The PDK used here is IHP SG13G2 with a modified .lib file: the timing, capacitance and power values were changed, while the .lef, .gds and wire RC files are unchanged. All results below are for the modified .lib, and differ from what the original PDK gives.

--- src/rtl/mem_bus_sequencer_if.sv ---
// mem_bus_sequencer_if: arbiter grants, requester payloads and ROM/RAM bus of the sequencer.
// MEM_SEQ_ERR_EN adds the sticky err output.
interface mem_bus_sequencer_if #(parameter int ADDR_W = 8, parameter int DATA_W = 8);
    logic              rom_garant, ram_garant_rd, ram_garant_wr;
    logic [ADDR_W-1:0] rom_addr, ram_rd_addr, ram_wr_addr;
    logic [DATA_W-1:0] ram_wr_data, rom_q, ram_q;
    logic              rom_en, ram_re, ram_we;
    logic [ADDR_W-1:0] rom_a, ram_a;
    logic [DATA_W-1:0] ram_d, rom_data, ram_rd_data;
    logic              rom_done, ram_rd_done, ram_wr_done;
`ifdef MEM_SEQ_ERR_EN
    logic              err;
    modport master (
        input  rom_garant, ram_garant_rd, ram_garant_wr, rom_addr, ram_rd_addr, ram_wr_addr,
               ram_wr_data, rom_q, ram_q,
        output rom_en, ram_re, ram_we, rom_a, ram_a, ram_d, rom_data, ram_rd_data,
               rom_done, ram_rd_done, ram_wr_done, err
    );
    modport slave (
        output rom_garant, ram_garant_rd, ram_garant_wr, rom_addr, ram_rd_addr, ram_wr_addr,
               ram_wr_data, rom_q, ram_q,
        input  rom_en, ram_re, ram_we, rom_a, ram_a, ram_d, rom_data, ram_rd_data,
               rom_done, ram_rd_done, ram_wr_done, err
    );
`else
    modport master (
        input  rom_garant, ram_garant_rd, ram_garant_wr, rom_addr, ram_rd_addr, ram_wr_addr,
               ram_wr_data, rom_q, ram_q,
        output rom_en, ram_re, ram_we, rom_a, ram_a, ram_d, rom_data, ram_rd_data,
               rom_done, ram_rd_done, ram_wr_done
    );
    modport slave (
        output rom_garant, ram_garant_rd, ram_garant_wr, rom_addr, ram_rd_addr, ram_wr_addr,
               ram_wr_data, rom_q, ram_q,
        input  rom_en, ram_re, ram_we, rom_a, ram_a, ram_d, rom_data, ram_rd_data,
               rom_done, ram_rd_done, ram_wr_done
    );
`endif
endinterface

--- src/rtl/mem_bus_sequencer.sv ---
// mem_bus_sequencer: runs the one granted ROM fetch / RAM read / RAM write with wait states.
// MEM_SEQ_ERR_EN adds a sticky err flag for multi-grant and abort events.
module mem_bus_sequencer #(
    parameter int ADDR_W   = 8,
    parameter int DATA_W   = 8,
    parameter int ROM_WAIT = 1,
    parameter int RAM_WAIT = 2
) (
    input logic clk,
    input logic reset,
    mem_bus_sequencer_if.master bus
);
    typedef enum logic [1:0] {IDLE, ACCESS, RELEASE} state_t;
    typedef enum logic [1:0] {K_NONE, K_ROM, K_RD, K_WR} kind_t;

    state_t            state_q, state_d;
    kind_t             kind_q, kind_d;
    logic [3:0]        cnt_q, cnt_d;
    logic              rom_en_q, rom_en_d, ram_re_q, ram_re_d, ram_we_q, ram_we_d;
    logic [ADDR_W-1:0] rom_a_q, rom_a_d, ram_a_q, ram_a_d;
    logic [DATA_W-1:0] ram_d_q, ram_d_d, rom_data_q, rom_data_d, ram_rd_data_q, ram_rd_data_d;
    logic              rom_done_q, rom_done_d, ram_rd_done_q, ram_rd_done_d;
    logic              ram_wr_done_q, ram_wr_done_d;
    logic              any_gnt, multi_gnt, gnt_k;
`ifdef MEM_SEQ_ERR_EN
    logic              err_q, err_d;
`endif

    assign any_gnt   = bus.rom_garant | bus.ram_garant_rd | bus.ram_garant_wr;
    assign multi_gnt = (bus.rom_garant & bus.ram_garant_rd) | (bus.rom_garant & bus.ram_garant_wr)
                     | (bus.ram_garant_rd & bus.ram_garant_wr);
    assign gnt_k     = kind_q == K_ROM ? bus.rom_garant :
                       kind_q == K_RD  ? bus.ram_garant_rd :
                       kind_q == K_WR  ? bus.ram_garant_wr : 1'b0;

    always_comb begin
        state_d       = state_q;
        kind_d        = kind_q;
        cnt_d         = cnt_q;
        rom_en_d      = rom_en_q;
        ram_re_d      = ram_re_q;
        ram_we_d      = ram_we_q;
        rom_a_d       = rom_a_q;
        ram_a_d       = ram_a_q;
        ram_d_d       = ram_d_q;
        rom_data_d    = rom_data_q;
        ram_rd_data_d = ram_rd_data_q;
        rom_done_d    = 1'b0;
        ram_rd_done_d = 1'b0;
        ram_wr_done_d = 1'b0;
`ifdef MEM_SEQ_ERR_EN
        err_d         = err_q;
`endif
        case (state_q)
            IDLE: if (any_gnt) begin
                state_d = ACCESS;
`ifdef MEM_SEQ_ERR_EN
                err_d   = err_q | multi_gnt;
`endif
                if (bus.rom_garant) begin
                    kind_d   = K_ROM;
                    rom_a_d  = bus.rom_addr;
                    cnt_d    = 4'(ROM_WAIT);
                    rom_en_d = 1'b1;
                end else if (bus.ram_garant_rd) begin
                    kind_d   = K_RD;
                    ram_a_d  = bus.ram_rd_addr;
                    cnt_d    = 4'(RAM_WAIT);
                    ram_re_d = 1'b1;
                end else begin
                    kind_d   = K_WR;
                    ram_a_d  = bus.ram_wr_addr;
                    ram_d_d  = bus.ram_wr_data;
                    cnt_d    = 4'(RAM_WAIT);
                    ram_we_d = 1'b1;
                end
            end
            ACCESS: if (!gnt_k) begin
                // abort: the RAM may already hold a partial write, but nobody is told done
                state_d  = IDLE;
                rom_en_d = 1'b0;
                ram_re_d = 1'b0;
                ram_we_d = 1'b0;
`ifdef MEM_SEQ_ERR_EN
                err_d    = 1'b1;
`endif
            end else if (cnt_q == 4'd0) begin
                state_d       = RELEASE;
                rom_en_d      = 1'b0;
                ram_re_d      = 1'b0;
                ram_we_d      = 1'b0;
                rom_data_d    = kind_q == K_ROM ? bus.rom_q : rom_data_q;
                ram_rd_data_d = kind_q == K_RD ? bus.ram_q : ram_rd_data_q;
                rom_done_d    = kind_q == K_ROM;
                ram_rd_done_d = kind_q == K_RD;
                ram_wr_done_d = kind_q == K_WR;
            end else begin
                cnt_d = cnt_q - 4'd1;
            end
            RELEASE: state_d = gnt_k ? RELEASE : IDLE;
            default: state_d = IDLE;
        endcase
    end

    always_ff @(posedge clk or posedge reset) begin
        if (reset) begin
            state_q       <= IDLE;
            kind_q        <= K_NONE;
            cnt_q         <= '0;
            rom_en_q      <= 1'b0;
            ram_re_q      <= 1'b0;
            ram_we_q      <= 1'b0;
            rom_a_q       <= '0;
            ram_a_q       <= '0;
            ram_d_q       <= '0;
            rom_data_q    <= '0;
            ram_rd_data_q <= '0;
            rom_done_q    <= 1'b0;
            ram_rd_done_q <= 1'b0;
            ram_wr_done_q <= 1'b0;
`ifdef MEM_SEQ_ERR_EN
            err_q         <= 1'b0;
`endif
        end else begin
            state_q       <= state_d;
            kind_q        <= kind_d;
            cnt_q         <= cnt_d;
            rom_en_q      <= rom_en_d;
            ram_re_q      <= ram_re_d;
            ram_we_q      <= ram_we_d;
            rom_a_q       <= rom_a_d;
            ram_a_q       <= ram_a_d;
            ram_d_q       <= ram_d_d;
            rom_data_q    <= rom_data_d;
            ram_rd_data_q <= ram_rd_data_d;
            rom_done_q    <= rom_done_d;
            ram_rd_done_q <= ram_rd_done_d;
            ram_wr_done_q <= ram_wr_done_d;
`ifdef MEM_SEQ_ERR_EN
            err_q         <= err_d;
`endif
        end
    end

    assign bus.rom_en      = rom_en_q;
    assign bus.ram_re      = ram_re_q;
    assign bus.ram_we      = ram_we_q;
    assign bus.rom_a       = rom_a_q;
    assign bus.ram_a       = ram_a_q;
    assign bus.ram_d       = ram_d_q;
    assign bus.rom_data    = rom_data_q;
    assign bus.ram_rd_data = ram_rd_data_q;
    assign bus.rom_done    = rom_done_q;
    assign bus.ram_rd_done = ram_rd_done_q;
    assign bus.ram_wr_done = ram_wr_done_q;
`ifdef MEM_SEQ_ERR_EN
    assign bus.err         = err_q;
`endif
endmodule

--- src/flat_wrapper.sv ---
// flat-port wrapper written by rule: the top's interface ports become plain ports
module mem_bus_sequencer_flat 
#(
    parameter int ADDR_W   = 8,
    parameter int DATA_W   = 8,
    parameter int ROM_WAIT = 1,
    parameter int RAM_WAIT = 2
)
  (clk, reset, bus_rom_garant, bus_ram_garant_rd, bus_ram_garant_wr, bus_rom_addr, bus_ram_rd_addr, bus_ram_wr_addr, bus_ram_wr_data, bus_rom_q, bus_ram_q, bus_rom_en, bus_ram_re, bus_ram_we, bus_rom_a, bus_ram_a, bus_ram_d, bus_rom_data, bus_ram_rd_data, bus_rom_done, bus_ram_rd_done, bus_ram_wr_done);
  mem_bus_sequencer_if #(.ADDR_W(ADDR_W), .DATA_W(DATA_W)) bus_i ();
  input logic clk;
  input logic reset;
  input wire logic [$bits(bus_i.rom_garant)-1:0] bus_rom_garant;
  input wire logic [$bits(bus_i.ram_garant_rd)-1:0] bus_ram_garant_rd;
  input wire logic [$bits(bus_i.ram_garant_wr)-1:0] bus_ram_garant_wr;
  input wire logic [$bits(bus_i.rom_addr)-1:0] bus_rom_addr;
  input wire logic [$bits(bus_i.ram_rd_addr)-1:0] bus_ram_rd_addr;
  input wire logic [$bits(bus_i.ram_wr_addr)-1:0] bus_ram_wr_addr;
  input wire logic [$bits(bus_i.ram_wr_data)-1:0] bus_ram_wr_data;
  input wire logic [$bits(bus_i.rom_q)-1:0] bus_rom_q;
  input wire logic [$bits(bus_i.ram_q)-1:0] bus_ram_q;
  output wire logic [$bits(bus_i.rom_en)-1:0] bus_rom_en;
  output wire logic [$bits(bus_i.ram_re)-1:0] bus_ram_re;
  output wire logic [$bits(bus_i.ram_we)-1:0] bus_ram_we;
  output wire logic [$bits(bus_i.rom_a)-1:0] bus_rom_a;
  output wire logic [$bits(bus_i.ram_a)-1:0] bus_ram_a;
  output wire logic [$bits(bus_i.ram_d)-1:0] bus_ram_d;
  output wire logic [$bits(bus_i.rom_data)-1:0] bus_rom_data;
  output wire logic [$bits(bus_i.ram_rd_data)-1:0] bus_ram_rd_data;
  output wire logic [$bits(bus_i.rom_done)-1:0] bus_rom_done;
  output wire logic [$bits(bus_i.ram_rd_done)-1:0] bus_ram_rd_done;
  output wire logic [$bits(bus_i.ram_wr_done)-1:0] bus_ram_wr_done;
  assign bus_i.rom_garant = bus_rom_garant;
  assign bus_i.ram_garant_rd = bus_ram_garant_rd;
  assign bus_i.ram_garant_wr = bus_ram_garant_wr;
  assign bus_i.rom_addr = bus_rom_addr;
  assign bus_i.ram_rd_addr = bus_ram_rd_addr;
  assign bus_i.ram_wr_addr = bus_ram_wr_addr;
  assign bus_i.ram_wr_data = bus_ram_wr_data;
  assign bus_i.rom_q = bus_rom_q;
  assign bus_i.ram_q = bus_ram_q;
  assign bus_rom_en = bus_i.rom_en;
  assign bus_ram_re = bus_i.ram_re;
  assign bus_ram_we = bus_i.ram_we;
  assign bus_rom_a = bus_i.rom_a;
  assign bus_ram_a = bus_i.ram_a;
  assign bus_ram_d = bus_i.ram_d;
  assign bus_rom_data = bus_i.rom_data;
  assign bus_ram_rd_data = bus_i.ram_rd_data;
  assign bus_rom_done = bus_i.rom_done;
  assign bus_ram_rd_done = bus_i.ram_rd_done;
  assign bus_ram_wr_done = bus_i.ram_wr_done;
  mem_bus_sequencer #(.ADDR_W(ADDR_W), .DATA_W(DATA_W), .ROM_WAIT(ROM_WAIT), .RAM_WAIT(RAM_WAIT)) u_core (.clk(clk), .reset(reset), .bus(bus_i));
endmodule
--- config.mk ---
export PLATFORM = ihp-sg13g2
export DESIGN_NAME = mem_bus_sequencer_flat
export DESIGN_NICKNAME = d
export VERILOG_FILES = /design/src/rtl/mem_bus_sequencer_if.sv /design/src/rtl/mem_bus_sequencer.sv /design/src/flat_wrapper.sv
export SDC_FILE = /design/constraint.sdc
export NUM_CORES = 1
export LEC_CHECK = 0
export BUFFER_PORTS_ARGS = -buffer_cell sg13g2_buf_2
export CORE_UTILIZATION = 46
export CTS_CLUSTER_DIAMETER = 120
export DETAILED_ROUTE_END_ITERATION = 8
export HOLD_SLACK_MARGIN = 0.12
export LIB_FILES = /design/modified/sg13g2_stdcell_typ_1p20V_25C.lib
export PLACE_DENSITY = 0.87
export SKIP_CTS_REPAIR_TIMING = 1
export SLEW_MARGIN = 20
export SYNTH_ARGS = -nofsm -noshare
export SYNTH_HDL_FRONTEND = slang
export SYNTH_SLANG_ARGS = --single-unit
export TNS_END_PERCENT = 20
--- constraint.sdc ---
create_clock -name clk -period 2.4 [get_ports clk]
set_input_delay 0.48 -clock clk [delete_from_list [all_inputs] [get_ports clk]]
set_output_delay 0.48 -clock clk [all_outputs]
set_load 0.01 [all_outputs]
--- ihp-sg13g2_excerpts/config.mk ---
# Excerpt of ihp-sg13g2/config.mk
# The design's config.mk overrides what is set with ?=.
export DONT_USE_CELLS += \
sg13g2_lgcp_1 \
sg13g2_sighold \
sg13g2_slgcp_1 \
sg13g2_dfrbp_2
export IO_PLACER_V ?= Metal2
export IO_PLACER_H ?= Metal3
export CORE_MARGIN ?= 17.5
export PLACE_DENSITY ?= 0.65
export MIN_ROUTING_LAYER    ?= Metal2
export MAX_ROUTING_LAYER    ?= Metal5
--- ihp-sg13g2_excerpts/tech.lef ---
# Excerpt of ihp-sg13g2/lef/sg13g2_tech.lef
LAYER Metal2
  TYPE ROUTING ;
  DIRECTION VERTICAL ;
  PITCH 0.48 ;
  WIDTH 0.20 ;
END Metal2
LAYER Metal3
  TYPE ROUTING ;
  DIRECTION HORIZONTAL ;
  PITCH 0.42 ;
  WIDTH 0.20 ;
END Metal3
LAYER Metal4
  TYPE ROUTING ;
  DIRECTION VERTICAL ;
  PITCH 0.48 ;
  WIDTH 0.20 ;
END Metal4
LAYER Metal5
  TYPE ROUTING ;
  DIRECTION HORIZONTAL ;
  PITCH 0.42 ;
  WIDTH 0.20 ;
END Metal5
# Excerpt of ihp-sg13g2/lef/sg13g2_stdcell.lef
SITE CoreSite
  CLASS CORE ;
  SIZE 0.48 BY 3.78 ;
END CoreSite
--- ihp-sg13g2_excerpts/setRC.tcl ---
# Excerpt of ihp-sg13g2/setRC.tcl
# kohm/um and pF/um, for estimates until the routed wires are extracted.
set_layer_rc -layer Metal2 -resistance 2.53519E-03 -capacitance 1.69121E-04
set_layer_rc -layer Metal3 -resistance 1.54329E-03 -capacitance 1.82832E-04
set_layer_rc -layer Metal4 -resistance 6.31424E-04 -capacitance 1.66454E-04
set_layer_rc -layer Metal5 -resistance 6.84051E-04 -capacitance 8.57431E-05
set_wire_rc -signal -resistance 2.07259E-03 -capacitance 1.73072E-04
set_wire_rc -clock -resistance 2.48603E-03 -capacitance 1.44812E-04
--- ihp-sg13g2_excerpts/modified/cells.lib ---
/* modified .lib (not the original values) */
/* An excerpt, not the whole library; the values are the modified ones that the flow read. It holds,
   for a selection of cell families, the type with the most instances after synthesis of run 1. Some
   cells of the worst setup path after synthesis of run 1 are included. Delay tables are given for
   some arcs of that path, cut to the rows and columns near its slews and loads. Of an arc's
   conditions, only those that set its delay on the path are kept. The other tables are samples, cut
   to their first index points. Other cells, attributes and tables are omitted. */
/* /design/modified/sg13g2_stdcell_typ_1p20V_25C.lib (modified) */
library (sg13g2_stdcell_typ_1p20V_25C) {
  delay_model : table_lookup;
  capacitive_load_unit (1,pf);
  leakage_power_unit : "1pW";
  time_unit : "1ns";
  voltage_unit : "1V";
  nom_voltage : 1.2;
  power_lut_template (POWER_7x7ds1) {
    variable_1 : input_transition_time;
    variable_2 : total_output_net_capacitance;
  }
  lu_table_template (TIMING_DELAY_7x7ds1) {
    variable_1 : input_net_transition;
    variable_2 : total_output_net_capacitance;
  }
  power_lut_template (passive_POWER_7x1ds1) {
    variable_1 : input_transition_time;
  }
  cell (sg13g2_a21o_1) {
    area : 12.7008;
    pin (X) {
      direction : "output";
      function : "((A1*A2)+B1)";
      max_capacitance : 0.3;
      timing () {
        related_pin : "A2";
        timing_sense : positive_unate;
        timing_type : combinational;
        when : "!B1";
        cell_fall (TIMING_DELAY_7x7ds1) {
          index_1 ("0.0186, 0.0966");
          index_2 ("0.001, 0.0234, 0.039");
          values ( \
            "0.0894922, 0.146879, 0.17908", \
            "0.117306, 0.175278, 0.207423" \
          );
        }
      }
    }
    pin (A1) {
      direction : "input";
      capacitance : 0.00304369;
    }
    pin (A2) {
      direction : "input";
      capacitance : 0.00314422;
    }
    pin (B1) {
      direction : "input";
      capacitance : 0.00294743;
    }
  }
  cell (sg13g2_a21oi_1) {
    area : 9.072;
    cell_leakage_power : 138.517;
    pin (Y) {
      direction : "output";
      function : "!((A1*A2)+B1)";
      max_capacitance : 0.3;
    }
    pin (A1) {
      direction : "input";
      capacitance : 0.00337559;
    }
    pin (A2) {
      direction : "input";
      capacitance : 0.00341543;
    }
    pin (B1) {
      direction : "input";
      capacitance : 0.00322368;
    }
  }
  cell (sg13g2_and2_1) {
    area : 9.072;
    cell_leakage_power : 176.141;
    pin (X) {
      direction : "output";
      function : "(A*B)";
      max_capacitance : 0.3;
      timing () {
        related_pin : "A";
        timing_sense : positive_unate;
        timing_type : combinational;
        cell_rise (TIMING_DELAY_7x7ds1) {
          index_1 ("0.0186, 0.0966");
          index_2 ("0.001, 0.0234, 0.039");
          values ( \
            "0.0543639, 0.110767, 0.146604", \
            "0.0807595, 0.137961, 0.173735" \
          );
        }
      }
    }
    pin (A) {
      direction : "input";
      capacitance : 0.00259341;
    }
    pin (B) {
      direction : "input";
      capacitance : 0.00258684;
    }
  }
  cell (sg13g2_buf_1) {
    area : 7.2576;
    cell_leakage_power : 150.031;
    pin (X) {
      direction : "output";
      function : "A";
      max_capacitance : 0.3;
      timing () {
        related_pin : "A";
        timing_sense : positive_unate;
        timing_type : combinational;
        cell_rise (TIMING_DELAY_7x7ds1) {
          index_1 ("0.0186, 0.0966, 0.174");
          index_2 ("0.001, 0.0234, 0.039");
          values ( \
            "0.0447308, 0.103784, 0.143002", \
            "0.0746769, 0.134305, 0.173588", \
            "0.0934092, 0.153701, 0.192909" \
          );
        }
      }
    }
    pin (A) {
      direction : "input";
      capacitance : 0.00219549;
    }
  }
  cell (sg13g2_dfrbpq_1) {
    area : 48.9888;
    cell_leakage_power : 847.457;
    pin (Q) {
      direction : "output";
      function : "IQ";
      max_capacitance : 0.3;
      timing () {
        related_pin : "CLK";
        timing_sense : non_unate;
        timing_type : rising_edge;
        cell_rise (TIMING_DELAY_7x7ds1) {
          index_1 ("0.0186, 0.0966, 0.174");
          index_2 ("0.001, 0.0234, 0.039");
          values ( \
            "0.167254, 0.237065, 0.283413", \
            "0.207455, 0.277881, 0.324353", \
            "0.234921, 0.305218, 0.351678" \
          );
        }
      }
    }
    pin (CLK) {
      direction : "input";
      capacitance : 0.0026312;
      internal_power () {
        rise_power (passive_POWER_7x1ds1) {
          index_1 ("0.0186, 0.0966");
          values ( \
            "0.00839557, 0.00810198" \
          );
        }
      }
    }
    pin (D) {
      direction : "input";
      capacitance : 0.00134864;
    }
    pin (RESET_B) {
      direction : "input";
      capacitance : 0.00483233;
    }
    ff (IQ,IQN) {
      clear : "RESET_B'";
      clocked_on : "CLK";
      next_state : "D";
    }
  }
  cell (sg13g2_inv_1) {
    area : 5.4432;
    cell_leakage_power : 66.1534;
    pin (Y) {
      direction : "output";
      function : "!(A)";
      max_capacitance : 0.3;
      timing () {
        related_pin : "A";
        timing_sense : negative_unate;
        timing_type : combinational;
        cell_rise (TIMING_DELAY_7x7ds1) {
          index_1 ("0.0186, 0.0966, 0.174");
          index_2 ("0.001, 0.0234");
          values ( \
            "0.0172743, 0.0713134", \
            "0.0334601, 0.106998", \
            "0.0415458, 0.135265" \
          );
        }
      }
    }
    pin (A) {
      direction : "input";
      capacitance : 0.0026954;
    }
  }
  cell (sg13g2_mux2_1) {
    area : 18.144;
    cell_leakage_power : 537.019;
    pin (X) {
      direction : "output";
      function : "(!S*A0)+(S*A1)";
      max_capacitance : 0.3;
      timing () {
        related_pin : "A0";
        timing_sense : positive_unate;
        timing_type : combinational;
        cell_fall (TIMING_DELAY_7x7ds1) {
          index_1 ("0.0186, 0.0966");
          index_2 ("0.001, 0.0234");
          values ( \
            "0.10982, 0.193926", \
            "0.145525, 0.230864" \
          );
        }
      }
      internal_power () {
        related_pin : "S";
        rise_power (POWER_7x7ds1) {
          index_1 ("0.0186, 0.0966, 0.174");
          index_2 ("0.001, 0.0234, 0.039");
          values ( \
            "0.00535529, 0.00557985, 0.00559607", \
            "0.0053014, 0.00551457, 0.00554903", \
            "0.005283, 0.00545439, 0.00549073" \
          );
        }
      }
    }
    pin (A0) {
      direction : "input";
      capacitance : 0.00286397;
    }
    pin (A1) {
      direction : "input";
      capacitance : 0.00297115;
    }
    pin (S) {
      direction : "input";
      capacitance : 0.00520182;
    }
  }
  cell (sg13g2_nand2_1) {
    area : 7.2576;
    cell_leakage_power : 115.369;
    pin (Y) {
      direction : "output";
      function : "!(A*B)";
      max_capacitance : 0.3;
      timing () {
        related_pin : "A";
        timing_sense : negative_unate;
        timing_type : combinational;
        cell_rise (TIMING_DELAY_7x7ds1) {
          index_1 ("0.0186, 0.0966");
          index_2 ("0.001, 0.0234");
          values ( \
            "0.0229452, 0.0877289", \
            "0.0441427, 0.130808" \
          );
        }
      }
    }
    pin (A) {
      direction : "input";
      capacitance : 0.0032611;
    }
    pin (B) {
      direction : "input";
      capacitance : 0.00336528;
    }
  }
  cell (sg13g2_nor2b_1) {
    area : 9.072;
    cell_leakage_power : 153.704;
    pin (Y) {
      direction : "output";
      function : "!(A+!B_N)";
      max_capacitance : 0.3;
      timing () {
        related_pin : "A";
        timing_sense : negative_unate;
        timing_type : combinational;
        cell_rise (TIMING_DELAY_7x7ds1) {
          index_1 ("0.0186, 0.0966, 0.174");
          index_2 ("0.001, 0.0234");
          values ( \
            "0.0275512, 0.131109", \
            "0.0454382, 0.158621", \
            "0.0550807, 0.184706" \
          );
        }
      }
    }
    pin (A) {
      direction : "input";
      capacitance : 0.00277731;
    }
    pin (B_N) {
      direction : "input";
      capacitance : 0.00215263;
    }
  }
  cell (sg13g2_o21ai_1) {
    area : 9.072;
    cell_leakage_power : 150.702;
    pin (Y) {
      direction : "output";
      function : "!((A1+A2)*B1)";
      max_capacitance : 0.3;
      timing () {
        related_pin : "A1";
        timing_sense : negative_unate;
        timing_type : combinational;
        cell_fall (TIMING_DELAY_7x7ds1) {
          index_1 ("0.174, 0.3294, 0.6408");
          index_2 ("0.001, 0.0234");
          values ( \
            "0.114155, 0.261998", \
            "0.141567, 0.323277", \
            "0.174742, 0.417142" \
          );
        }
      }
      timing () {
        related_pin : "A2";
        timing_sense : negative_unate;
        timing_type : combinational;
        cell_rise (TIMING_DELAY_7x7ds1) {
          index_1 ("0.0186, 0.0966, 0.174");
          index_2 ("0.001, 0.0234, 0.039");
          values ( \
            "0.0742744, 0.274782, 0.411145", \
            "0.11163, 0.32003, 0.456839", \
            "0.137848, 0.36423, 0.501595" \
          );
        }
      }
      internal_power () {
        related_pin : "B1";
        rise_power (POWER_7x7ds1) {
          index_1 ("0.0186, 0.0966, 0.174");
          index_2 ("0.001, 0.0234");
          values ( \
            "0.00163983, 0.00213711", \
            "0.00149133, 0.00190857", \
            "0.0016349, 0.0017685" \
          );
        }
      }
    }
    pin (A1) {
      direction : "input";
      capacitance : 0.00354013;
    }
    pin (A2) {
      direction : "input";
      capacitance : 0.00350763;
    }
    pin (B1) {
      direction : "input";
      capacitance : 0.00337011;
    }
  }
  cell (sg13g2_or3_1) {
    area : 12.7008;
    cell_leakage_power : 154.842;
    pin (X) {
      direction : "output";
      function : "(A+B+C)";
      max_capacitance : 0.3;
      timing () {
        related_pin : "A";
        timing_sense : positive_unate;
        timing_type : combinational;
        cell_rise (TIMING_DELAY_7x7ds1) {
          index_1 ("0.0186, 0.0966, 0.174");
          index_2 ("0.001, 0.0234");
          values ( \
            "0.0735943, 0.150705", \
            "0.120204, 0.197764", \
            "0.151892, 0.230697" \
          );
        }
      }
    }
    pin (A) {
      direction : "input";
      capacitance : 0.00249046;
    }
    pin (B) {
      direction : "input";
      capacitance : 0.00242652;
    }
    pin (C) {
      direction : "input";
      capacitance : 0.00230696;
    }
  }
}
(results with the modified .lib)
# After elaboration in Yosys (flattened, before gate mapping)

Cells that the tools add are included.

Register bits: 54
Bits of input ports: 53

$add $sub $neg: 1
Equal/unequal tests: 13
Muxes and demuxes: 38
Bitwise logic cells: 4
Reduce and logical (&&, ||, !) cells: 14

Operators by type and width:

| operator                                            | count |
|---|---|
| two-way mux 1 bit                                   | 23 |
| AND reduction 4 bit                                 | 5 |
| two-way mux 2 bit                                   | 6 |
| two-way mux 4 bit                                   | 3 |
| != test 2 bit, second input constant                | 5 |
| AND reduction 5 bit                                 | 2 |
| two-way mux 8 bit                                   | 1 |
| case mux 4 bit (2 select lines)                     | 1 |
| equality test 2 bit, second input constant          | 3 |
| case mux 1 bit (2 select lines)                     | 3 |
| case mux 2 bit (3 select lines)                     | 1 |
| AND reduction 3 bit                                 | 2 |
| equality test 2 x 1 -> 1 bit, second input constant | 2 |
| zero test 4 bit                                     | 1 |
| != test 2 x 1 -> 1 bit, second input constant       | 2 |
| AND reduction 2 bit                                 | 2 |
| subtractor 4 x 1 -> 4 bit, second input constant    | 1 |
| != test 3 bit, second input constant                | 1 |
| zero test 2 bit                                     | 1 |
| NOT 1 bit                                           | 2 |
| OR 1 bit                                            | 2 |
| nonzero test 2 bit                                  | 1 |

# Depth between registers and ports, before layout

Gate-level depths: netlist of run 1.

Depth in word-level cells: 6
Gate-level depth with buffers: 6
Mapped depth without buffers: 4

# Worst setup path after synthesis of run 1

Ideal clock, no wire load.

Path type: input -> register
Start: input port bus_rom_garant
End: register u_core.cnt_q[2]
Setup time: 126 ps
Arrival: 1080 ps
Required time: 2274 ps
Setup slack: 1194 ps
Stages: 4
Path buffers: 0
Path through: mux2_1 > o21ai_1 > o21ai_1 > a21o_1

Longest elaborated chain between the ends: 4

RTL lines:

| element                                 | RTL line                 | text |
|---|---|---|
| start: declaration                      | flat_wrapper.sv:13       | `input wire logic [$bits(bus_i.rom_garant)-1:0] bus_rom_garant;` |
| OR 1 bit (2 in series)                  | mem_bus_sequencer.sv:29  | `assign any_gnt = bus.rom_garant \| bus.ram_garant_rd \| bus.ram_garant_wr;` |
| != test 2 x 1 -> 1 bit (no source line) | -                        |  |
| AND reduction 4 bit (no source line) *  | -                        |  |
| end signal: assignment                  | mem_bus_sequencer.sv:127 | `cnt_q <= cnt_d;` |
| end: declaration                        | mem_bus_sequencer.sv:18  | `logic [3:0] cnt_q, cnt_d;` |

Every way passes the cells marked *; elsewhere a longest branch is shown, timed or not.
A chain may end at the register's enable or synchronous reset.

# Final worst setup path of run 1

Start: register u_core.state_q[0]
End: register u_core.rom_data_q[5] (netlist: u_core.bus.rom_data[5])

Longest elaborated chain between the ends: 2

RTL lines:

| element                              | RTL line                 | text |
|---|---|---|
| start: declaration                   | mem_bus_sequencer.sv:16  | `state_t state_q, state_d;` |
| start signal: assignment             | mem_bus_sequencer.sv:125 | `state_q <= state_d;` |
| equality test 2 x 1 -> 1 bit         | mem_bus_sequencer.sv:54  | `case (state_q)` |
| AND reduction 4 bit (no source line) | -                        |  |
| end signal: assignment               | mem_bus_sequencer.sv:134 | `rom_data_q <= rom_data_d;` |
| end: declaration                     | mem_bus_sequencer.sv:21  | `logic [DATA_W-1:0] ram_d_q, ram_d_d, rom_data_q, rom_data_d, ram_rd_data_q, ram_rd_data_d;` |

No other way between the ends.

# The excerpt's cells in the synthesized netlist of run 1

Instances and area:

| cell type                     | count | area (µm²) |
|---|---|---|
| dfrbpq_1                      | 54    | 2645.4 |
| mux2_1                        | 33    | 598.8 |
| nand2_1                       | 16    | 116.1 |
| o21ai_1                       | 15    | 136.1 |
| a21oi_1                       | 13    | 117.9 |
| nor2b_1                       | 12    | 108.9 |
| inv_1                         | 9     | 49.0 |
| buf_1                         | 4     | 29.0 |
| a21o_1                        | 2     | 25.4 |
| and2_1                        | 2     | 18.1 |
| or3_1                         | 1     | 12.7 |
| types not in the excerpt (12) | 30    | 317.5 |
| all cells                     | 191   | 4174.9 |

# Slew, load and delay along the worst setup path after synthesis of run 1

Ideal clock, no wire load.

Path type: input -> register
Arrival at the input port: 0.4800 ns

Arcs:

| cell type | pins  | transitions | slew at the input (ns) | fanout | output load (pF) | cell delay (ns) |
|---|---|---|---|---|---|---|
| mux2_1    | A0->X | fall->fall  | 0.0000                 | 2      | 0.0062           | 0.1209 |
| o21ai_1   | A2->Y | fall->rise  | 0.0496                 | 5      | 0.0158           | 0.2240 |
| o21ai_1   | A1->Y | rise->fall  | 0.2428                 | 1      | 0.0031           | 0.1415 |
| a21o_1    | A2->X | fall->fall  | 0.0824                 | 1      | 0.0014           | 0.1132 |

Arrival: 1.0796 ns
Required time: 2.2736 ns
Setup slack: 1.1940 ns

(results with the modified .lib)
==> metrics.txt, run 1 <==
status=complete, no violations; YS warnings=1; htree depth=3; clock root cell=buf_4; clk slew on worst S/H paths=0.04 ns; pwr dens=470 nW/um^2; leakage power=slightly above 0.4 uW; average wire per standard cell=26.3 um; slew margin rel.=0.777; most common cell in the netlist=dfrbpq_1; GR Layer Usage Metal2=0.174; RR Startpoint=u_core.state_q[0]$_DFFE_PP0P_; hold endpoint=u_core.bus.ram_re$_DFFE_PP0P_; reg2reg end=u_core.bus.rom_data[5]$_DFFE_PP0P_; CP Max Fanout=8; Syn-to-layout area delta=25.4%; slowest stage delay, CP=0.44 ns; routability cong.=0.545; pre-CTS WS=0.833 ns; syn_area_per_cell=around 22 sq um; setup slack after layout=between 0.9 and 1 ns; first-pass GRT wire length=12,500 um; top post-synthesis cells by area=dfrbpq_1, mux2_1, o21ai_1; GRT Metal4 Usage=0; n_diodes=0; Multi-input gate area=1400 sq um; CTS tree=built; total track usage=0.0670; sequential area share after synthesis=0.634; hold path startpoint=u_core.bus.ram_re$_DFFE_PP0P_; Worst-Skew Late Latency=0.21 ns; ANT nets after route=0; clk_skew=around 0.0052 ns; # DRC=0; post-route cell area=roughly 5200 sq um; Syn Nets=244; dpl hpwl=6610 um; actual transition at the worst max-transition pin=about 0.56 ns; fin crit period=1.46 ns; max-fanout violation count=0; Most used DFF post-synth=dfrbpq_1; #FFs+latches synth=54; routed vias/inst=5.52; WP data arrival=1.54 ns; Mapped Area=around 4200 sq um; vias in the first global route=1,888; gr busiest metal=Metal2; RSZ-0062 raised after global routing=no; Die Wd=130 um; initial core utilization=0.487; fin crit share=0.610; Die Y=130 um; Register Area=2650 sq um; FF-to-FF path depth=4; Congestion Overflow GR=0; cell accounting for the most synthesized area=dfrbpq_1; slowest CP cell=nor3_1; area post-placement=roughly 5100 sq um; DRT Pass-1 Iters=4; crit path cell chain=nor2b_1 -> nand3_1 -> nor3_1 -> mux2_1; IO Port Bufs=98; total wire length=approximately 8100 um; top-area cell type share of the netlist area=0.634; maximum number of pins on one net before global-route repair=9; Clock Tree Buf Depth=2; crit path buf inv count=0; Synth cell types=23; class of the worst hold path=flop to flop; CTS buffer count=9; Core Rows=24; via count=1,695; reg2reg setup slack=just over 0.9 ns; Total Die Area=17,000 sq um; DR iter-0 viols=76; fillers=431; initial antenna violation count=0; MaxCap Viol Count=0; Hold Path Cell Cnt=2; setup tns final=0 ns; clk sinks=54; I/O Pins=99; CP required=2.48 ns; CP startpoint kind=flop; core footprint=about 8600 sq um; nets=between 300 and 400; final setup fails=0; grt Metal3 use=0.103; kind of critical path=flop to flop; Max Fclk=683 MHz; nature of the critical path endpoint=flop; post-synthesis cell count=roughly 190; fin. max-slew vios=0; share of cells above drive strength 1=0.355; Final Util=0.610; Total Power=2460 uW; peak supply drop=3300 uV; Final Hold Fails=0; TAP cells=0; synth cell count leaders=dfrbpq_1, mux2_1, nand2_1; Top delay family on crit path=simple AND/OR/NAND/NOR gates
-- cell type report --
type / count / area share
Clock buffer: 9 / 0.0249
Timing Repair Buffer: 113 / 0.191
Inverter: 9 / 0.00936
Multi-Input combinational cell: 120 / 0.267
Sequential cell: 54 / 0.505
Clock inverter: 2 / 0.00208
-- power by group --
part           total (uW)  switching, uW  internal [uW]
sequential           1460            139           1320
clock                 280            175            104
combinational         718            403            316
-- registers in the layout (all words and copies together), names as in the netlist, 2 cells and up --
| name | flops |
|---|---|
| u_core.bus.rom_a | 8 |
| u_core.bus.ram_a | 8 |
| u_core.kind_q | 2 |
| u_core.bus.ram_d | 8 |
| u_core.cnt_q | 4 |
| u_core.state_q | 2 |
| u_core.bus.ram_rd_data | 8 |
| u_core.bus.rom_data | 8 |
-- worst min-delay path: stages (launching register included) --
cell and delay (ns):
dfrbpq_1 0.20, a21oi_1 0.04, nor2_1 0.02
-- layer usage --
metal	share of wire	up-vias	wire, um
Metal3	0.45	29	3600
Metal4	0.013	0	107
Metal2	0.54	727	4360
Metal1	-	939	-
Metal5	0	-	0
-- worst max path at each step --
| stage | from | endpoint | slack [ns] | cells after the start |
|---|---|---|---|---|
| 2_1_floorplan | reset | u_core.bus.ram_a[0]$_DFFE_PP0P_ | 0.94 | 1 |
| 3_3_place_gp | bus_rom_garant | u_core.bus.rom_data[6]$_DFFE_PP0P_ | 0.88 | 4 |
| 3_5_place_dp | bus_rom_garant | u_core.bus.rom_data[5]$_DFFE_PP0P_ | 0.83 | 4 |
| 4_1_cts | u_core.state_q[0]$_DFFE_PP0P_ | u_core.bus.rom_data[5]$_DFFE_PP0P_ | 0.91 | 4 |
| 5_1_grt | u_core.state_q[0]$_DFFE_PP0P_ | u_core.bus.rom_data[5]$_DFFE_PP0P_ | 0.80 | 4 |
| 6_report | u_core.state_q[0]$_DFFE_PP0P_ | u_core.bus.rom_data[5]$_DFFE_PP0P_ | 0.94 | 4 |
-- cells in the final DEF (no fill, tap or decap) --
cell type / count
nand3b_1: 1
a22oi_1: 1
mux2_1: 33
or3_1: 1
a21o_1: 2
nor2b_1: 12
and4_1: 1
inv_1: 11
a21oi_1: 13
nand3_1: 3
buf_4: 9
nand2_1: 16
nand2b_1: 3
nor3_1: 5
nor2_1: 6
o21ai_1: 15
mux2_2: 1
buf_2: 99
a221oi_1: 3
nor4_1: 2
buf_1: 14
and2_1: 2
dfrbpq_1: 54
-- cells by family after synthesis --
logic type             Yosys count  share of synthesized area
flip-flops                      54                      0.634
AO/OA/AOI/OAI                   34                     0.0800
AND/OR/NAND/NOR                 52                      0.107
buffers and inverters           17                     0.0309
multiplexers                    34                      0.148
-- metrics by stage --
stage	instances	hold WS, ns
detailed placement	296	0.275
global placement	296	0.282
CTS	307	0.292
global route	307	0.309
finish	307	0.292
floorplan	191	0.274
(Power assumes the default switching activity.)
==> inputs of run 2 (changes only) <==
CORE_UTILIZATION = 44   (was 46)
clock period = 1.3 ns   (was 2.4 ns; I/O delays follow)
(results with the modified .lib)
==> metrics.txt, run 2 (synthesis gave the netlist of run 1 again) <==
leakage power=between 0.4 and 0.5 uW; max-fanout violation count=0; CP startpoint kind=flop; final setup fails=0; area post-placement=5200 sq um; Clk network pwr share=0.113; TAP cells=0; routability cong.=0.513; Die Y=around 130 um; Max Fclk=815 MHz; fin crit period=around 1.2 ns; Final Hold Fails=0; CTS tree=built; Syn-to-layout area delta=28.0%; clk_skew=between 0.005 and 0.006 ns; most common cell after layout, fill and taps aside=buf_2; average wire per standard cell=25.8 um; htree depth=3; status=complete, no violations; RSZ-0062 raised after global routing=no; n_diodes=0; fin crit share=0.944; kind of critical path=flop to flop; nature of the critical path endpoint=flop; total track usage=0.0658; # DRC=0; initial antenna violation count=0; setup tns final=0 ns; peak supply drop=a little over 6000 uV; slew margin rel.=0.852; CP most frequent cell=o21ai_1; routed vias/inst=5.62; via count=1,781; Die Wd=132 um; DR WL Metal4=216 um; share of cells above drive strength 1=0.363; most frequent cells in the layout=buf_2, dfrbpq_1, mux2_1; class of the worst hold path=primary input to flop; CP Max Fanout=7; core footprint=9160 sq um; IO Port Bufs=just under 100; DR iter-0 viols=78; CP required=1.38 ns; Flop pwr share=0.589; pwr dens=~850 nW/um^2; clock root cell=buf_4; I/O Pins=99; switch share=0.289; Final Util=0.583; DRT Metal2 WL=4140 um; Combinational Power Share=0.298; cell internal pwr=3240 uW; Congestion Overflow GR=0; Total Die Area=approximately 18,000 sq um; post-route cell area=5350 sq um; ANT nets after route=0; MaxCap Viol Count=0; wire length on Metal3=approximately 3800 um; total wire length=~8200 um; clk sinks=54; Worst-Skew Late Latency=0.20 ns; DRT Pass-1 Iters=4; dpl hpwl=6650 um; vias in the first global route=1,967; nets=370; first-pass GRT wire length=roughly 13,000 um; max layer used=Metal4; fin. max-slew vios=0; slowest CP cell=o21ai_1; clk slew on worst S/H paths=0.04 ns; actual transition at the worst max-transition pin=0.372 ns; Switch Pwr=1320 uW; crit path cell chain=mux2_1 -> o21ai_1 -> o21ai_1 -> a21o_1; slowest stage delay, CP=approximately 0.32 ns; maximum number of pins on one net before global-route repair=9; CTS buffer count=9; Clock Tree Buf Depth=2; WP data arrival=approximately 1.3 ns; initial core utilization=0.456; Core Rows=25
-- run 2: cell types whose count changed in the layout (fill, tap and decap cells not counted) --
| cell | delta |
|---|---|
| buf_1 | +4 |
| buf_2 | +3 |
| buf_8 | +1 |
| buf_4 | +2 |
-- run 2: critical path, delay by kind of cell, from the launching register on --
family / cells / cell delay [ns]
muxes: 1 / 0.24
AOI/OAI and AO/OA: 3 / 0.61
DFF: 1 / 0.27
-- run 2: area by class of cell --
type	count	area, sq um
fillers	487	3820
repair buffers	123	1110
multi-input cells	120	1400
clock buffers	9	131
inverters	9	49.0
clock inverters	2	10.9
flip-flops and latches	54	2650
-- run 2: through the flow --
stage                     power [uW]  std cells  setup WS, ns  hold WS (ns)
after detailed placement        4090        306        0.0742         0.283
after floorplan                 3420        191        0.0584         0.274
final                           4560        317        0.0729         0.238
after global placement          4040        305         0.156         0.274
after CTS                       4630        317        0.0897         0.220
after global routing            4880        317       0.00627         0.228
-- run 2: routing by layer --
| metal | GRT usage | vias to the layer above |
|---|---|---|
| Metal5 | 0 | - |
| Metal4 | 0.00215 | 0 |
| Metal3 | 0.110 | 36 |
| Metal2 | 0.157 | 789 |
| Metal1 | - | 956 |
-- run 2: power groups by stage --
stage	combinational [uW]	sequential (uW)	clock, uW
6_report	1360	2690	515
5_1_grt	1530	2750	601
3_3_place_gp	1340	2690	0
2_1_floorplan	619	2800	0
4_1_cts	1390	2700	546
3_5_place_dp	1390	2710	0
-- run 2: path summary, 6_finish.rpt --
kind,startpoint,end,slack (ns),depth (start not counted)
max,u_core.kind_q[1]$_DFFE_PP0P_,u_core.cnt_q[2]$_DFFE_PP0P_,0.07,4
min in group asynchronous,reset,u_core.bus.ram_re$_DFFE_PP0P_,0.38,2
min,bus_ram_garant_rd,u_core.kind_q[0]$_DFFE_PP0P_,0.24,2
min reg2reg,u_core.bus.ram_re$_DFFE_PP0P_,u_core.bus.ram_re$_DFFE_PP0P_,0.30,2
max reg2reg,u_core.kind_q[1]$_DFFE_PP0P_,u_core.cnt_q[2]$_DFFE_PP0P_,0.07,4
max in group asynchronous,reset,u_core.bus.ram_rd_data[7]$_DFFE_PP0P_,0.46,5
==> inputs of run 3 (changes only) <==
==> constraint.sdc (replaced) <==
create_clock -name clk -period 1.3 [get_ports clk]
set_input_delay 0.13 -clock clk [delete_from_list [all_inputs] [get_ports clk]]
set_output_delay 0.13 -clock clk [all_outputs]
set_load 0.01 [all_outputs]
(results with the modified .lib)
==> metrics.txt, run 3 (synthesis gave the netlist of run 1 again) <==
status=complete, no violations; I/O Pins=99; DR iter-0 viols=130; total wire length=about 9000 um; Clock Tree Buf Depth=2; switch share=0.297; Clk network pwr share=0.112; total track usage=0.0661; CTS tree=built; initial core utilization=0.456; CTS buffer count=9; most frequent cells in the layout=buf_2, dfrbpq_1, mux2_1; Total Die Area=17,500 sq um; nature of the critical path endpoint=flop; Multi-input gate area=1410 sq um; cell internal pwr=3270 uW; clk slew on worst S/H paths=0.04 ns; n_diodes=0; clock root cell=buf_4; post-route cell area=5670 sq um; vias in the first global route=1,882; Register Area=around 2600 sq um; CP required=1.37 ns; htree depth=3; initial antenna violation count=0; peak supply drop=5470 uV; slowest CP cell=dlygate4sd3_1; RSZ-0062 raised after global routing=no; crit path cell chain=dlygate4sd3_1 -> buf_2 -> nor3_2 -> nand3b_1 -> buf_1 -> mux2_1; DRT Pass-1 Iters=4; fin crit share=0.914; Congestion Overflow GR=0; area post-placement=5160 sq um; Max Fclk=842 MHz; fillers=around 450; first-pass GRT wire length=12,800 um; clk_skew=0.00458 ns; Switch Pwr=roughly 1400 uW; fin crit period=around 1.2 ns; pwr dens=around 820 nW/um^2; leakage power=0.434 uW; Die Y=132 um; Worst-Skew Late Latency=0.20 ns; share of cells above drive strength 1=0.346; slew margin rel.=0.833; Die Wd=132 um; Flop pwr share=0.586; IO Port Bufs=98; crit path buf inv count=3; routability cong.=0.514; routed vias/inst=5.51; MaxCap Viol Count=0; final setup fails=0; WP data arrival=1.26 ns; kind of critical path=primary input to flop; CP startpoint kind=primary input; actual transition at the worst max-transition pin=0.419 ns; maximum number of pins on one net before global-route repair=9; nets=388; Core Rows=25; class of the worst hold path=primary input to flop; ANT nets after route=0; clk sinks=54; fin. max-slew vios=0; via count=1,845; Final Hold Fails=0; most common cell after layout, fill and taps aside=buf_2; dpl hpwl=slightly below 7000 um; average wire per standard cell=26.8 um; setup tns final=0 ns; Combinational Power Share=0.302; Top delay family on crit path=buffers and inverters; core footprint=around 9200 sq um; CP Max Fanout=8; Syn-to-layout area delta=35.8%; slowest stage delay, CP=0.33 ns; # DRC=0; max-fanout violation count=0; TAP cells=0
run 3: changes by cell type in the layout (fill, tap and decap cells not counted):
cell           delta
dlygate4sd3_1    +21
buf_1             -3
buf_2             +1
buf_4             -1
nor3_1            -1
nor3_2            +1
run 3: worst register-to-register path: cells and delay by family (launching register included):
family        cells  stage delay, ns
buf+inv           1            0.18
mux               1            0.23
flops             1            0.24
simple gates      2            0.41
run 3: path summary, 6_finish.rpt:
| check | endpoint | slack, ns | start | cells past startpoint |
|---|---|---|---|---|
| setup / recovery | u_core.bus.ram_d[2]$_DFFE_PP0P_ | 0.11 | bus_rom_garant | 6 |
| max in group asynchronous | u_core.bus.ram_rd_data[3]$_DFFE_PP0P_ | 0.68 | reset | 4 |
| hold reg to reg | u_core.bus.ram_re$_DFFE_PP0P_ | 0.29 | u_core.bus.ram_re$_DFFE_PP0P_ | 2 |
| setup reg to reg | u_core.bus.ram_rd_data[6]$_DFFE_PP0P_ | 0.11 | u_core.state_q[0]$_DFFE_PP0P_ | 4 |
| hold / removal | u_core.bus.ram_d[6]$_DFFE_PP0P_ | 0.13 | bus_ram_wr_data[6] | 2 |
| min in group asynchronous | u_core.bus.rom_a[5]$_DFFE_PP0P_ | 0.32 | reset | 2 |
run 3: cell type report:
cell class / instances / share of cell area
Timing Repair Buffer: 141 / 0.251
Clock buffer: 9 / 0.0230
Clock inverter: 2 / 0.00192
Sequential cell: 54 / 0.467
Inverter: 9 / 0.00864
Multi-Input combinational cell: 120 / 0.248
run 3: power groups by stage:
stage               logic, uW  clock network, uW  registers, uW
global placement         1310                  0           2710
floorplan                 619                  0           2800
finish                   1410                521           2720
global route             1570                597           2780
CTS                      1370                543           2720
detailed placement       1360                  0           2730
run 3: through the flow:
stage | power (uW) | std cells | hold WS (ns) | utilization | setup slack (ns)
CTS | 4630 | 312 | 0.0964 | 0.579 | 0.0746
finish | 4650 | 335 | 0.132 | 0.619 | 0.112
detailed placement | 4090 | 301 | 0.280 | 0.563 | 0.0794
floorplan | 3420 | 191 | 0.208 | - | 0.188
global route | 4950 | 335 | 0.125 | 0.619 | 0.0215
global placement | 4010 | 301 | 0.276 | 0.563 | 0.106
run 3: per-layer routing:
metal,track usage,vias up,wire length (um)
Metal3,0.106,30,3950
Metal5,0,-,31
Metal4,0.00161,4,182
Metal2,0.164,815,4820
Metal1,-,996,-
